## config.mk

```make
export PLATFORM = asap7
export DESIGN_NAME = bsg_cordic_hyperbolic_iter_ctrl
export DESIGN_NICKNAME = d
export VERILOG_FILES = /design/src/rtl/bsg_cordic_hyp_pkg.sv /design/src/rtl/bsg_cordic_hyperbolic_atanh_rom.sv /design/src/rtl/bsg_cordic_hyperbolic_iter_ctrl.sv
export SDC_FILE = /design/constraint.sdc
export NUM_CORES = 1
export LEC_CHECK = 0
export BUFFER_PORTS_ARGS = -buffer_cell BUFx2_ASAP7_75t_R
export CORE_AREA = 1 1 17.5 17.7
export CORNER = TC
export DETAILED_ROUTE_END_ITERATION = 16
export DIE_AREA = 0 0 18.5 18.7
export PLACE_DENSITY_LB_ADDON = 0.05
export SLEW_MARGIN = 20
export SYNTH_ARGS = -nofsm -noshare
export SYNTH_HDL_FRONTEND = slang
export SYNTH_HIERARCHICAL = 1
export SYNTH_MINIMUM_KEEP_SIZE = 0
export SYNTH_SLANG_ARGS = --single-unit
```

## constraint.sdc

```tcl
# times in ps, capacitances in fF
create_clock -name clk_i -period 1560 [get_ports clk_i]
set_input_delay 0 -clock clk_i [delete_from_list [all_inputs] [get_ports clk_i]]
set_output_delay 0 -clock clk_i [all_outputs]
set_load 5 [all_outputs]
```

## src/rtl/bsg_cordic_hyp_pkg.sv

```systemverilog
// Shared types and constants for the iterative hyperbolic CORDIC engine:
// FSM states, repeat-iteration schedule and the 1/K_h start gains.
package bsg_cordic_hyp_pkg;

    typedef enum logic [1:0] {
        e_idle = 2'd0,
        e_iter = 2'd1,
        e_done = 2'd2
    } state_e;

    // Hyperbolic iterations that must be executed twice for convergence
    localparam int unsigned rep_k0_lp = 4;
    localparam int unsigned rep_k1_lp = 13;
    localparam int unsigned rep_k2_lp = 40;
    localparam int unsigned rep_k3_lp = 121;

    // 1/K_h at 14 fractional bits, with and without repeated iterations
    localparam int gain_frac_lp      = 14;
    localparam int gain_rep_q14_lp   = 19784;
    localparam int gain_norep_q14_lp = 19745;

    function automatic logic is_repeat_k(input int unsigned k);
        return (k == rep_k0_lp) || (k == rep_k1_lp) || (k == rep_k2_lp) || (k == rep_k3_lp);
    endfunction

    // Number of repeated iterations for a given base stage count
    function automatic int unsigned num_repeats(input int unsigned stages);
        int unsigned r;
        r = 0;
        if (rep_k0_lp <= stages) r++;
        if (rep_k1_lp <= stages) r++;
        if (rep_k2_lp <= stages) r++;
        if (rep_k3_lp <= stages) r++;
        return r;
    endfunction

    // Rescale a q14 gain constant to the datapath fraction width
    function automatic int gain_scaled(input int gain_q14, input int unsigned frac);
        if (frac >= 32'(gain_frac_lp))
            return gain_q14 <<< (frac - 32'(gain_frac_lp));
        else
            return gain_q14 >>> (32'(gain_frac_lp) - frac);
    endfunction

endpackage

```

## src/rtl/bsg_cordic_hyperbolic_atanh_rom.sv

```systemverilog
// Combinational k -> atanh(2^-k) table, rounded to ang_frac_p bits with a 1 LSB floor.
module bsg_cordic_hyperbolic_atanh_rom #(
    parameter  int unsigned ang_width_p = 16,
    parameter  int unsigned ang_frac_p  = 14,
    parameter  int unsigned stages_p    = 16,
    localparam int unsigned k_width_lp  = $clog2(stages_p + 2)
) (
    input  logic [k_width_lp-1:0]  k_i,
    output logic [ang_width_p-1:0] atanh_o
);

    localparam int unsigned depth_lp = 1 << k_width_lp;

    // Series atanh(x) = sum x^(2n+1)/(2n+1), evaluated in q60 at elaboration
    function automatic logic [ang_width_p-1:0] atanh_entry(input int unsigned k);
        longint unsigned acc;
        longint unsigned q;
        int unsigned     e;
        acc = 64'd0;
        for (int unsigned n = 0; n < 32; n++) begin
            e = k * (2 * n + 1);
            if (e <= 60)
                acc += (64'd1 << (60 - e)) / 64'(2 * n + 1);
        end
        q = (acc + (64'd1 << (59 - ang_frac_p))) >> (60 - ang_frac_p);
        if (q == 64'd0)
            q = 64'd1;
        return ang_width_p'(q);
    endfunction

    logic [ang_width_p-1:0] rom [depth_lp];

    for (genvar i = 0; i < depth_lp; i++) begin : g_rom
        if (i == 0) begin : g_zero
            assign rom[i] = '0;
        end else begin : g_val
            localparam logic [ang_width_p-1:0] val_lp = atanh_entry(i);
            assign rom[i] = val_lp;
        end
    end

    assign atanh_o = rom[k_i];

endmodule

```

## src/rtl/bsg_cordic_hyperbolic_iter_ctrl.sv

```systemverilog
// Iterative hyperbolic CORDIC: one shared micro-rotation, cosh/sinh via valid/yumi.
// BSG_CORDIC_HYP_REPEAT_EN enables the repeated iterations (k = 4, 13, 40, 121).
module bsg_cordic_hyperbolic_iter_ctrl
    import bsg_cordic_hyp_pkg::*;
#(
    parameter int unsigned ans_width_p = 16,
    parameter int unsigned ans_frac_p  = 14,
    parameter int unsigned ang_width_p = 16,
    parameter int unsigned ang_frac_p  = 14,
    parameter int unsigned stages_p    = 16
) (
    input  logic                   clk_i,
    input  logic                   reset_n_i,
    input  logic                   v_i,
    input  logic [ang_width_p-1:0] ang_i,
    output logic                   ready_o,
    output logic                   v_o,
    output logic [ans_width_p-1:0] cosh_o,
    output logic [ans_width_p-1:0] sinh_o,
    input  logic                   yumi_i
);

    localparam int unsigned k_width_lp = $clog2(stages_p + 2);

`ifdef BSG_CORDIC_HYP_REPEAT_EN
    localparam logic rep_en_lp  = 1'b1;
    localparam int   gain_q_lp  = gain_scaled(gain_rep_q14_lp, ans_frac_p);
`else
    localparam logic rep_en_lp  = 1'b0;
    localparam int   gain_q_lp  = gain_scaled(gain_norep_q14_lp, ans_frac_p);
`endif

    state_e state_r, state_n;

    logic signed [ans_width_p-1:0] x_r, y_r, x_shift, y_shift, x_n, y_n;
    logic signed [ang_width_p-1:0] z_r, z_n, atanh_k;
    logic [k_width_lp-1:0]         k_r;
    logic                          rep_r;
    logic                          do_rep;
    logic                          last_iter;

    bsg_cordic_hyperbolic_atanh_rom #(
        .ang_width_p (ang_width_p),
        .ang_frac_p  (ang_frac_p),
        .stages_p    (stages_p)
    ) atanh_rom (
        .k_i     (k_r),
        .atanh_o (atanh_k)
    );

    assign do_rep    = rep_en_lp && is_repeat_k(32'(k_r)) && !rep_r;
    assign last_iter = (k_r == k_width_lp'(stages_p)) && !do_rep;

    // Micro-rotation; both x and y updates use the pre-rotation values
    always_comb begin
        x_shift = x_r >>> k_r;
        y_shift = y_r >>> k_r;
        if (z_r[ang_width_p-1]) begin
            x_n = x_r - y_shift;
            y_n = y_r - x_shift;
            z_n = z_r + atanh_k;
        end else begin
            x_n = x_r + y_shift;
            y_n = y_r + x_shift;
            z_n = z_r - atanh_k;
        end
    end

    always_ff @(posedge clk_i) begin
        if (!reset_n_i)
            state_r <= e_idle;
        else
            state_r <= state_n;
    end

    always_comb begin
        state_n = state_r;
        unique case (state_r)
            e_idle:  if (v_i)       state_n = e_iter;
            e_iter:  if (last_iter) state_n = e_done;
            e_done:  if (yumi_i)    state_n = e_idle;
            default:                state_n = e_idle;
        endcase
    end

    always_comb begin
        ready_o = (state_r == e_idle);
        v_o     = (state_r == e_done);
        cosh_o  = x_r;
        sinh_o  = y_r;
    end

    // Datapath and iteration schedule registers
    always_ff @(posedge clk_i) begin
        if (!reset_n_i) begin
            x_r   <= '0;
            y_r   <= '0;
            z_r   <= '0;
            k_r   <= k_width_lp'(1);
            rep_r <= 1'b0;
        end else begin
            unique case (state_r)
                e_idle: if (v_i) begin
                    x_r   <= ans_width_p'(gain_q_lp);
                    y_r   <= '0;
                    z_r   <= ang_i;
                    k_r   <= k_width_lp'(1);
                    rep_r <= 1'b0;
                end
                e_iter: begin
                    x_r <= x_n;
                    y_r <= y_n;
                    z_r <= z_n;
                    if (do_rep) begin
                        rep_r <= 1'b1;
                    end else begin
                        rep_r <= 1'b0;
                        k_r   <= k_r + k_width_lp'(1);
                    end
                end
                default: ;
            endcase
        end
    end

endmodule

```

### After elaboration in Yosys (flattened, before gate mapping)

Memories as Yosys holds them, arrays and structs flattened.
Cells that the tools add are included.

* add/sub/neg operators: 7
* order comparisons: 1
* equality and inequality tests: 6
* shift-type cells: 2
* multiplexer cells: 17
* bitwise logic cells: 1
* reduce and logical (&&, ||, !) cells: 4

Operator list (count)
* two-way mux 16 bit: 8
* case mux 16 bit (2 select lines): 3
* adder 16 bit: 3
* subtractor 16 bit: 3
* >>> shifter 16 x 5 -> 16 bit: 2
* case mux 5 bit (2 select lines): 1
* >= comparator 6 bit (second input constant): 1
* two-way mux 2 bit: 3
* NOT 5 -> 6 bit: 1
* case mux 2 bit (3 select lines): 1
* adder 5 x 1 -> 5 bit (second input constant): 1
* equality test 5 bit (second input constant): 1
* two-way mux 5 bit: 1
* != test 2 bit (second input constant): 2
* AND reduction 3 bit: 1
* equality test 2 x 1 -> 1 bit (second input constant): 1
* equality test 2 bit (second input constant): 1
* zero test 2 bit: 1
* != test 2 x 1 -> 1 bit (second input constant): 1
* AND reduction 2 bit: 1
* nonzero test 2 bit: 1

* flip-flop bits (word level): 55
* bits in read-only memories: 512
* output and inout port bits: 34
* memories kept: 1

Memory list
* (no name shown): depth 32, bits a word 16, rd ports 1, clocked after Yosys merged registers in 0, write ports 0, RTL line bsg_cordic_hyperbolic_atanh_rom.sv:42 `assign atanh_o = rom[k_i];`

### Logic depth before layout (Yosys ltp)

Gate-level depths: netlist of the first run.

* depth in word-level cells: 7
* gate-level depth with buffers: 26

### By module

Netlist of the first run, hierarchy kept.

By module, submodules not included
* bsg_cordic_hyperbolic_iter_ctrl: instances 1, cells each 1101, area an instance 129.120 sq um, sequential area each 16.038 sq um
* bsg_cordic_hyperbolic_atanh_rom: instances 1, cells each 39, area an instance 3.980 sq um, sequential area each 0.000 sq um

### Least setup slack after synthesis of the first run

OpenSTA, ideal clock, no wires.

* kind: register -> register
* start: register k_r[2]
* end: register z_r[13]
* library setup time: 18.5 ps
* data arrival time: 775.2 ps
* data required time: 1541.5 ps
* slack: 766.4 ps
* cell stages (with the launch flop): 27
* buffers on the path: 4
* clock period less this slack: 793.6 ps
* path through: DFFHQNx1 -> INVx1 -> BUFx2 -> BUFx2 -> BUFx3 -> NOR2x1 -> OA21x2 -> NOR2x1 -> BUFx2 -> NAND2x1 -> XNOR2x2 -> FAx1 -> MAJx2 -> MAJx2 -> FAx1 -> INVx1 -> MAJx2 -> MAJx2 -> MAJx2 -> MAJx2 -> MAJx2 -> MAJx2 -> MAJx2 -> MAJx2 -> XNOR2x2 -> XNOR2x2 -> OA21x2

* longest elaborated chain between the ends: 7

RTL lines
* start: declaration: RTL line bsg_cordic_hyperbolic_iter_ctrl.sv:37 `logic [k_width_lp-1:0] k_r;`
* start signal: assignment: RTL line bsg_cordic_hyperbolic_iter_ctrl.sv:99 `k_r <= k_width_lp'(1);`
* start signal: assignment: RTL line bsg_cordic_hyperbolic_iter_ctrl.sv:107 `k_r <= k_width_lp'(1);`
* start signal: assignment: RTL line bsg_cordic_hyperbolic_iter_ctrl.sv:118 `k_r <= k_r + k_width_lp'(1);`
* NOT 5 -> 6 bit (implied by the code) (*): RTL line bsg_cordic_hyperbolic_atanh_rom.sv:42
* memory (32 x 16 bit) (*)
* two-way mux 16 bit (implied by the code) (*) (2 in series): RTL line bsg_cordic_hyperbolic_atanh_rom.sv:42
* net atanh_k[0]: RTL line bsg_cordic_hyperbolic_iter_ctrl.sv:36 `logic signed [ang_width_p-1:0] z_r, z_n, atanh_k;`
* subtractor 16 bit or adder 16 bit (tied branches): RTL line bsg_cordic_hyperbolic_iter_ctrl.sv:65, bsg_cordic_hyperbolic_iter_ctrl.sv:61
* two-way mux 16 bit (*): RTL line bsg_cordic_hyperbolic_iter_ctrl.sv:58 `if (z_r[ang_width_p-1]) begin`
* case mux 16 bit (2 select lines) (*): RTL line bsg_cordic_hyperbolic_iter_ctrl.sv:102 `unique case (state_r)`
* end signal: assignment: RTL line bsg_cordic_hyperbolic_iter_ctrl.sv:106 `z_r <= ang_i;`
* end signal: assignment: RTL line bsg_cordic_hyperbolic_iter_ctrl.sv:113 `z_r <= z_n;`
* end: declaration: RTL line bsg_cordic_hyperbolic_iter_ctrl.sv:36

The timed path passes the listed nets; every way through them passes the cells marked *. The select of a mux whose other input is x is not followed.
A chain may end at the register's enable or synchronous reset.

### Worst setup path after layout of the first run

* start: register k_r[1]
* end: register z_r[13]

The elaborated chain is that of the path after synthesis.

==> flow_summary.toml, run 1 <==
[synth]
synth_compound_area_share_pct = 35.3
yosysWarnings = 33
yosysTopAreaCellShare_pct = 12.0
avgSynthCellArea_sq_um = 0.117
synth_comb_area_leader = "compound AO/OA/AOI/OAI gates"
synth_cell_types = 51
synth_xor_xnor_area_share_pct = 11.5
synthAdderAreaFrac_pct = 3.74
netlist_area_sq_um = 133
synth-simple-area-share_pct = 28.3
ys.flop_type = "DFFHQNx1"
yosys-top-cells-area = "DFFHQNx1, OA211x2, XNOR2x2"
yosysSeqAreaShare_pct = 12.0
synth_top_area_cell = "DFFHQNx1"
synth-seq-cells = 55
synthCells = 1140
async_reset_ff_share_pct = 0

[sta]
layout_min_cycle_time_ps = 840
finalSetupViolations = 0
relSlewSlack_pct = 43.6
max_freq_mhz = 1190
tns_ps = 0
slew_violations = 0
final_hold_viol_count = 0
fin_crit_sh_pct = 53.8
max_slew.worst_pin.slew_ps = 181
fin_skew_ps = 7.02
rsz0062_at_grt = "false"

[die]
ios = 54
rows = 61
die-area_sq_um = 346
die_y_um = 18.7
initial_core_util_pct = 49.1
core-area_sq_um = 271
dieWidth_um = 18.5

[cts]
post_cts_resize_count = 0
cts_sinks = 55
root_buffer = "BUFx4"
h-tree-depth = 2
clk_latency_ps = 66
cts_made_buffers = 5
cts_tree = "built"
clkTransAtPathRegs_ps = 37
cts.path.max_buffers = 2

[critical_path]
required_ps = 1617
r2r_cells = 22
path_class = "reg2reg"
cp.arrival_ps = 897
critPathLaunchType = "register"
slowest_delay_ps = 118
path_common_cell = "MAJx2"
crit_path_max_fanout = 33
cp_slowest_cell = "DFFHQNx3"
end_kind = "register"
worstPathCellList = "INVx1 > INVx1 > OA21x2 > NOR2x1 > NAND2x1 > XNOR2x2 > FAx1 > MAJx2 > MAJx2 > FAx1 > INVx1 > MAJx2 > MAJx2 > MAJx2 > MAJx2 > MAJx2 > MAJx2 > MAJx2 > MAJx2 > XNOR2x2 > XNOR2x2 > OA21x2"

[routing]
vias = 10727
first_pass_iters = 4
wl_m3_mm = 1.63
wl_m4_um = 219
routedLengthm2_mm = 1.37
wl_mm = 3.25
first_iter_violations = 314
drc = 0
detail-route-antenna-nets = 0
viasPerCell = 8.45
wire_per_inst_um = 2.56

[power_and_ir_drop]
p_sw_share_pct = 46.5
seqPwrFrac_pct = 14.9
irDropWorstVdd_mv = 1.73
power.switching_w = 0.000251
p_leak_nw = 118
power_density_mw_per_mm2 = 3970
intPower_w = 0.000289
pwr-share-clk_pct = 4.6
combinationalPowerShare_pct = 80.5

[placement]
gp_congestion = 0.594
portBuffers = 53
dpl.hpwl_mm = 2.35

[finish]
final_core_util_pct = 50.2
area_delta_synth_final_pct = 2.37
drive_above_1_share_pct = 48.0
fin_nets = 1171
num_antenna_cells = 0

[global_routing]
grt_pass1_wl_mm = 5.00
overflow = 0
grt_use_total_pct = 11.2
grt_pass1_vias = 9548
grt_max_degree = 63

[hold_path]
hp-class = "in2reg"
hold_depth = 6

[job]
max-cap-violations = 0

[status]
status = "finished, final reports clean"
final timing paths:
check	start	endpoint	slack, ps
worst min-delay path	ang_i[3]	z_r[3]	4
worst max-delay path	k_r[1]	z_r[13]	720
worst min register to register	z_r[1]	z_r[1]	58
worst max register to register	k_r[1]	z_r[13]	720
worst max-delay path: cells and delay by family (launching register included):
family | cells | cell delay, ps
adder cells (fa/ha/maj) | 12 | 369
XOR/XNOR | 3 | 89
AND/OR/NAND/NOR | 2 | 45
buffers and inverters | 3 | 148
flip-flops | 1 | 118
AO/OA/AOI/OAI | 2 | 57
state kept, by name, indices dropped and copies added, names as in the netlist:
| name | count |
|---|---|
| cosh_o | 16 |
| k_r | 5 |
| sinh_o | 16 |
| state_r | 2 |
| z_r | 16 |
through the flow:
step / hold WS, ps / area, sq um / instances / setup slack [ps] / power (W)
after global routing: 4.42 / 136 / 1269 / 692 / 0.000560
after CTS: 0.215 / 136 / 1268 / 722 / 0.000540
final: 4.10 / 136 / 1269 / 720 / 0.000540
after detailed placement: 42.9 / 133 / 1231 / 720 / 0.000514
after floorplan: 16.6 / 133 / 1141 / 766 / 0.000480
after global placement: 43.6 / 133 / 1231 / 724 / 0.000513
placed cells by master (no fill, tap or decap), types with 5 or more instances in the layout:
cell / n
AO221x1: 15
AO31x2: 8
XNOR2x1: 9
NOR3x1: 10
OR4x1: 22
MAJx2: 29
BUFx2: 83
OA211x2: 86
NAND2x1: 79
AO211x2: 8
INVx1: 70
OA21x2: 89
AO32x1: 17
AND2x2: 63
NAND3x1: 7
AND4x1: 13
OA31x2: 17
XOR2x2: 24
XNOR2x2: 62
OAI21x1: 17
BUFx3: 9
OR2x2: 35
DFFHQNx1: 53
INVx2: 10
AND3x1: 49
AOI211x1: 18
AO21x1: 59
AOI21x1: 23
BUFx4: 5
FAx1: 5
NOR2x1: 40
OR3x1: 68
synthesized netlist by cell type, drive strengths merged, types with 24 or more instances:
master  count
AND2       64
AND3       51
AO21       59
BUF        94
DFFHQN     55
INV        80
MAJ        30
NAND2      79
NOR2       42
OA21       89
OA211      86
OR2        35
OR3        68
XNOR2      71
XOR2       24
cell type report:
type                            instances  area (sq um)
Tap cell                              122          3.56
Clock buffer                            6         0.627
Fill cell                            1550           135
Sequential cell                        55          16.1
Timing Repair Buffer                   92          6.84
Tie cell                                2        0.0875
Clock inverter                          2         0.437
Multi-Input combinational cell        910           105
Inverter                               80          3.65
timing repair:
item,in CTS,in global routing
hold endpoints to repair,16,1
hold buffers,29,1
setup buffers,0,0
power groups by stage:
stage / logic, W / registers, W / clock network (W)
2_1_floorplan: 0.000412 / 0.0000677 / 0
3_3_place_gp: 0.000431 / 0.0000826 / 0
3_5_place_dp: 0.000432 / 0.0000824 / 0
4_1_cts: 0.000434 / 0.0000805 / 0.0000250
5_1_grt: 0.000452 / 0.0000819 / 0.0000260
6_report: 0.000435 / 0.0000806 / 0.0000247
logic make-up after synthesis:
| group | Yosys count |
|---|---|
| flops | 55 |
| buf+inv | 174 |
| fa+ha+maj | 35 |
| other cells | 1 |
| xor+xnor | 95 |
| simple gates | 401 |
| compound gates | 379 |
metal layers:
metal	up-vias	track usage, %	part of all wire, %
M1	4105	-	-
M2	6095	27.3	42
M3	482	23.4	50
M4	45	1.69	6.7
M5	0	1.37	1.1
M6	0	0	0
M7	-	0	0
No activity file was read; power rests on OpenSTA's default activity.
==> inputs of run 2 (changes only) <==
==> constraint.sdc (replaced) <==
# times in ps, capacitances in fF
create_clock -name clk_i -period 800 [get_ports clk_i]
set_input_delay 0 -clock clk_i [delete_from_list [all_inputs] [get_ports clk_i]]
set_output_delay 0 -clock clk_i [all_outputs]
set_load 5 [all_outputs]
==> run 2 against run 1 <==
Final cell count increased by 0.55%. Global-route usage is 0.14 points lower. Sequential power is 91% higher. Routed wire length shrank 0.40%. Clock power grew 95%. Critical endpoint is now sinh_o[10]. Largest power group unchanged.
==> flow_summary.toml, run 2 (synthesis gave the netlist of run 1 again) <==
[status]
status = "finished, final reports clean"

[routing]
vias = 10774
detail-route-antenna-nets = 0
first_iter_violations = 180
first_pass_iters = 4
viasPerCell = 8.44
wl_mm = 3.24
wire_per_inst_um = 2.54
drc = 0

[sta]
layout_min_cycle_time_ps = 782
relSlewSlack_pct = 18.5
fin_crit_sh_pct = 97.8
final_hold_viol_count = 0
slew_violations = 0
max_freq_mhz = 1280
max_slew.worst_pin.slew_ps = 261
tns_ps = 0
finalWorstSetupSlack_ps = 18.0
finalSetupViolations = 0
fin_skew_ps = 7.39
rsz0062_at_grt = "false"

[finish]
drive_above_1_share_pct = 48.4
mostFrequentLayoutCells = "OA21x2, OA211x2, BUFx2"
fillers = 1554
num_antenna_cells = 0
fin_nets = 1178
area_delta_synth_final_pct = 2.77
final_common_cell = "OA21x2"

[critical_path]
critPathLaunchType = "register"
cp.arrival_ps = 837
crit_path_max_fanout = 93
r2r_cells = 14
path_class = "reg2reg"
end_kind = "register"
required_ps = 855

[placement]
portBuffers = 53
dp_slack_ps = 61.9
gp_congestion = 0.605
dpl.hpwl_mm = 2.38

[hold_path]
hold_depth = 3
hp-class = "in2reg"

[global_routing]
grt_max_degree = 94
grt_use_total_pct = 11.0
overflow = 0
grt_pass1_vias = 9402
grt_pass1_wl_mm = 4.96

[power_and_ir_drop]
irDropWorstVdd_mv = 3.02
p_leak_nw = 120
power_density_mw_per_mm2 = 7720

[die]
initial_core_util_pct = 49.1
die_y_um = 18.7
core-area_sq_um = 271
dieWidth_um = 18.5
rows = 61
die-area_sq_um = 346
ios = 54

[cts]
cts_sinks = 55
clkTransAtPathRegs_ps = 41
post_cts_resize_count = 0
cts_made_buffers = 5
cts_tree = "built"
h-tree-depth = 2
cts.path.max_buffers = 2
root_buffer = "BUFx4"
clk_latency_ps = 67

[job]
max-cap-violations = 0
==> run 2: worst paths after layout <==
kind | start | to | slack (ps)
max | k_r[1] | sinh_o[10] | 18
min | reset_n_i | sinh_o[2] | 6
max reg2reg | k_r[1] | sinh_o[10] | 18
min reg2reg | z_r[1] | z_r[1] | 58
==> run 2: per-layer routing <==
layer	track usage (%)	part of all wire [%]	wire length (um)	vias to the layer above
M1	-	-	-	4118
M2	26.9	42	1350	6094
M3	23.2	50	1620	526
M4	1.87	7.4	239	36
M5	1.18	0.90	29	0
M6	0	0	0	0
M7	0	0	0	-
==> run 2: power breakdown <==
group          switching [W]   total, W  internal, W
clock network      0.0000343  0.0000481    0.0000138
registers          0.0000395   0.000154     0.000114
logic               0.000418   0.000854     0.000436
total               0.000492    0.00106     0.000563
==> run 2: layout make-up <==
cell class | instances | area [sq um] | share of cell area (%)
timing repair buffer | 99 | 7.64 | 5.59
multi-input combinational | 910 | 105 | 76.7
inverter | 80 | 3.65 | 2.66
sequential | 55 | 16.1 | 11.8
tie | 2 | 0.0875 | 0.0640
clock inverter | 3 | 0.292 | 0.213
tap | 122 | 3.56 | 2.60
clock buffer | 5 | 0.510 | 0.373
==> run 2: metrics by stage <==
stage          utilization [%]  instances  hold slack (ps)  total power, W  area [sq um]
2_1_floorplan                -       1141             16.6        0.000935           133
3_3_place_gp              49.2       1237             45.9         0.00100           134
3_5_place_dp              49.4       1239             44.8         0.00100           134
4_1_cts                   50.4       1276             3.05         0.00105           137
5_1_grt                   50.4       1276             3.61         0.00109           137
6_report                  50.4       1276             5.64         0.00106           137
==> run 2: repair_timing <==
action	in CTS	in global routing
hold buffers	29	0
setup buffers	0	0
hold endpoints to repair	16	0
==> run 2: worst max-delay path, stage by stage (launching register included) <==
cell and delay (ps):
DFFHQNx3 78, BUFx6f 33, OA211x2 99, OR3x1 37, AND3x1 20, OR5x1 67, OR4x1 88, OA31x2 39
XOR2x2 42, XNOR2x2 43, OR5x1 48, AND3x1 25, XNOR2x2 32, AO32x1 23, AND2x2 22
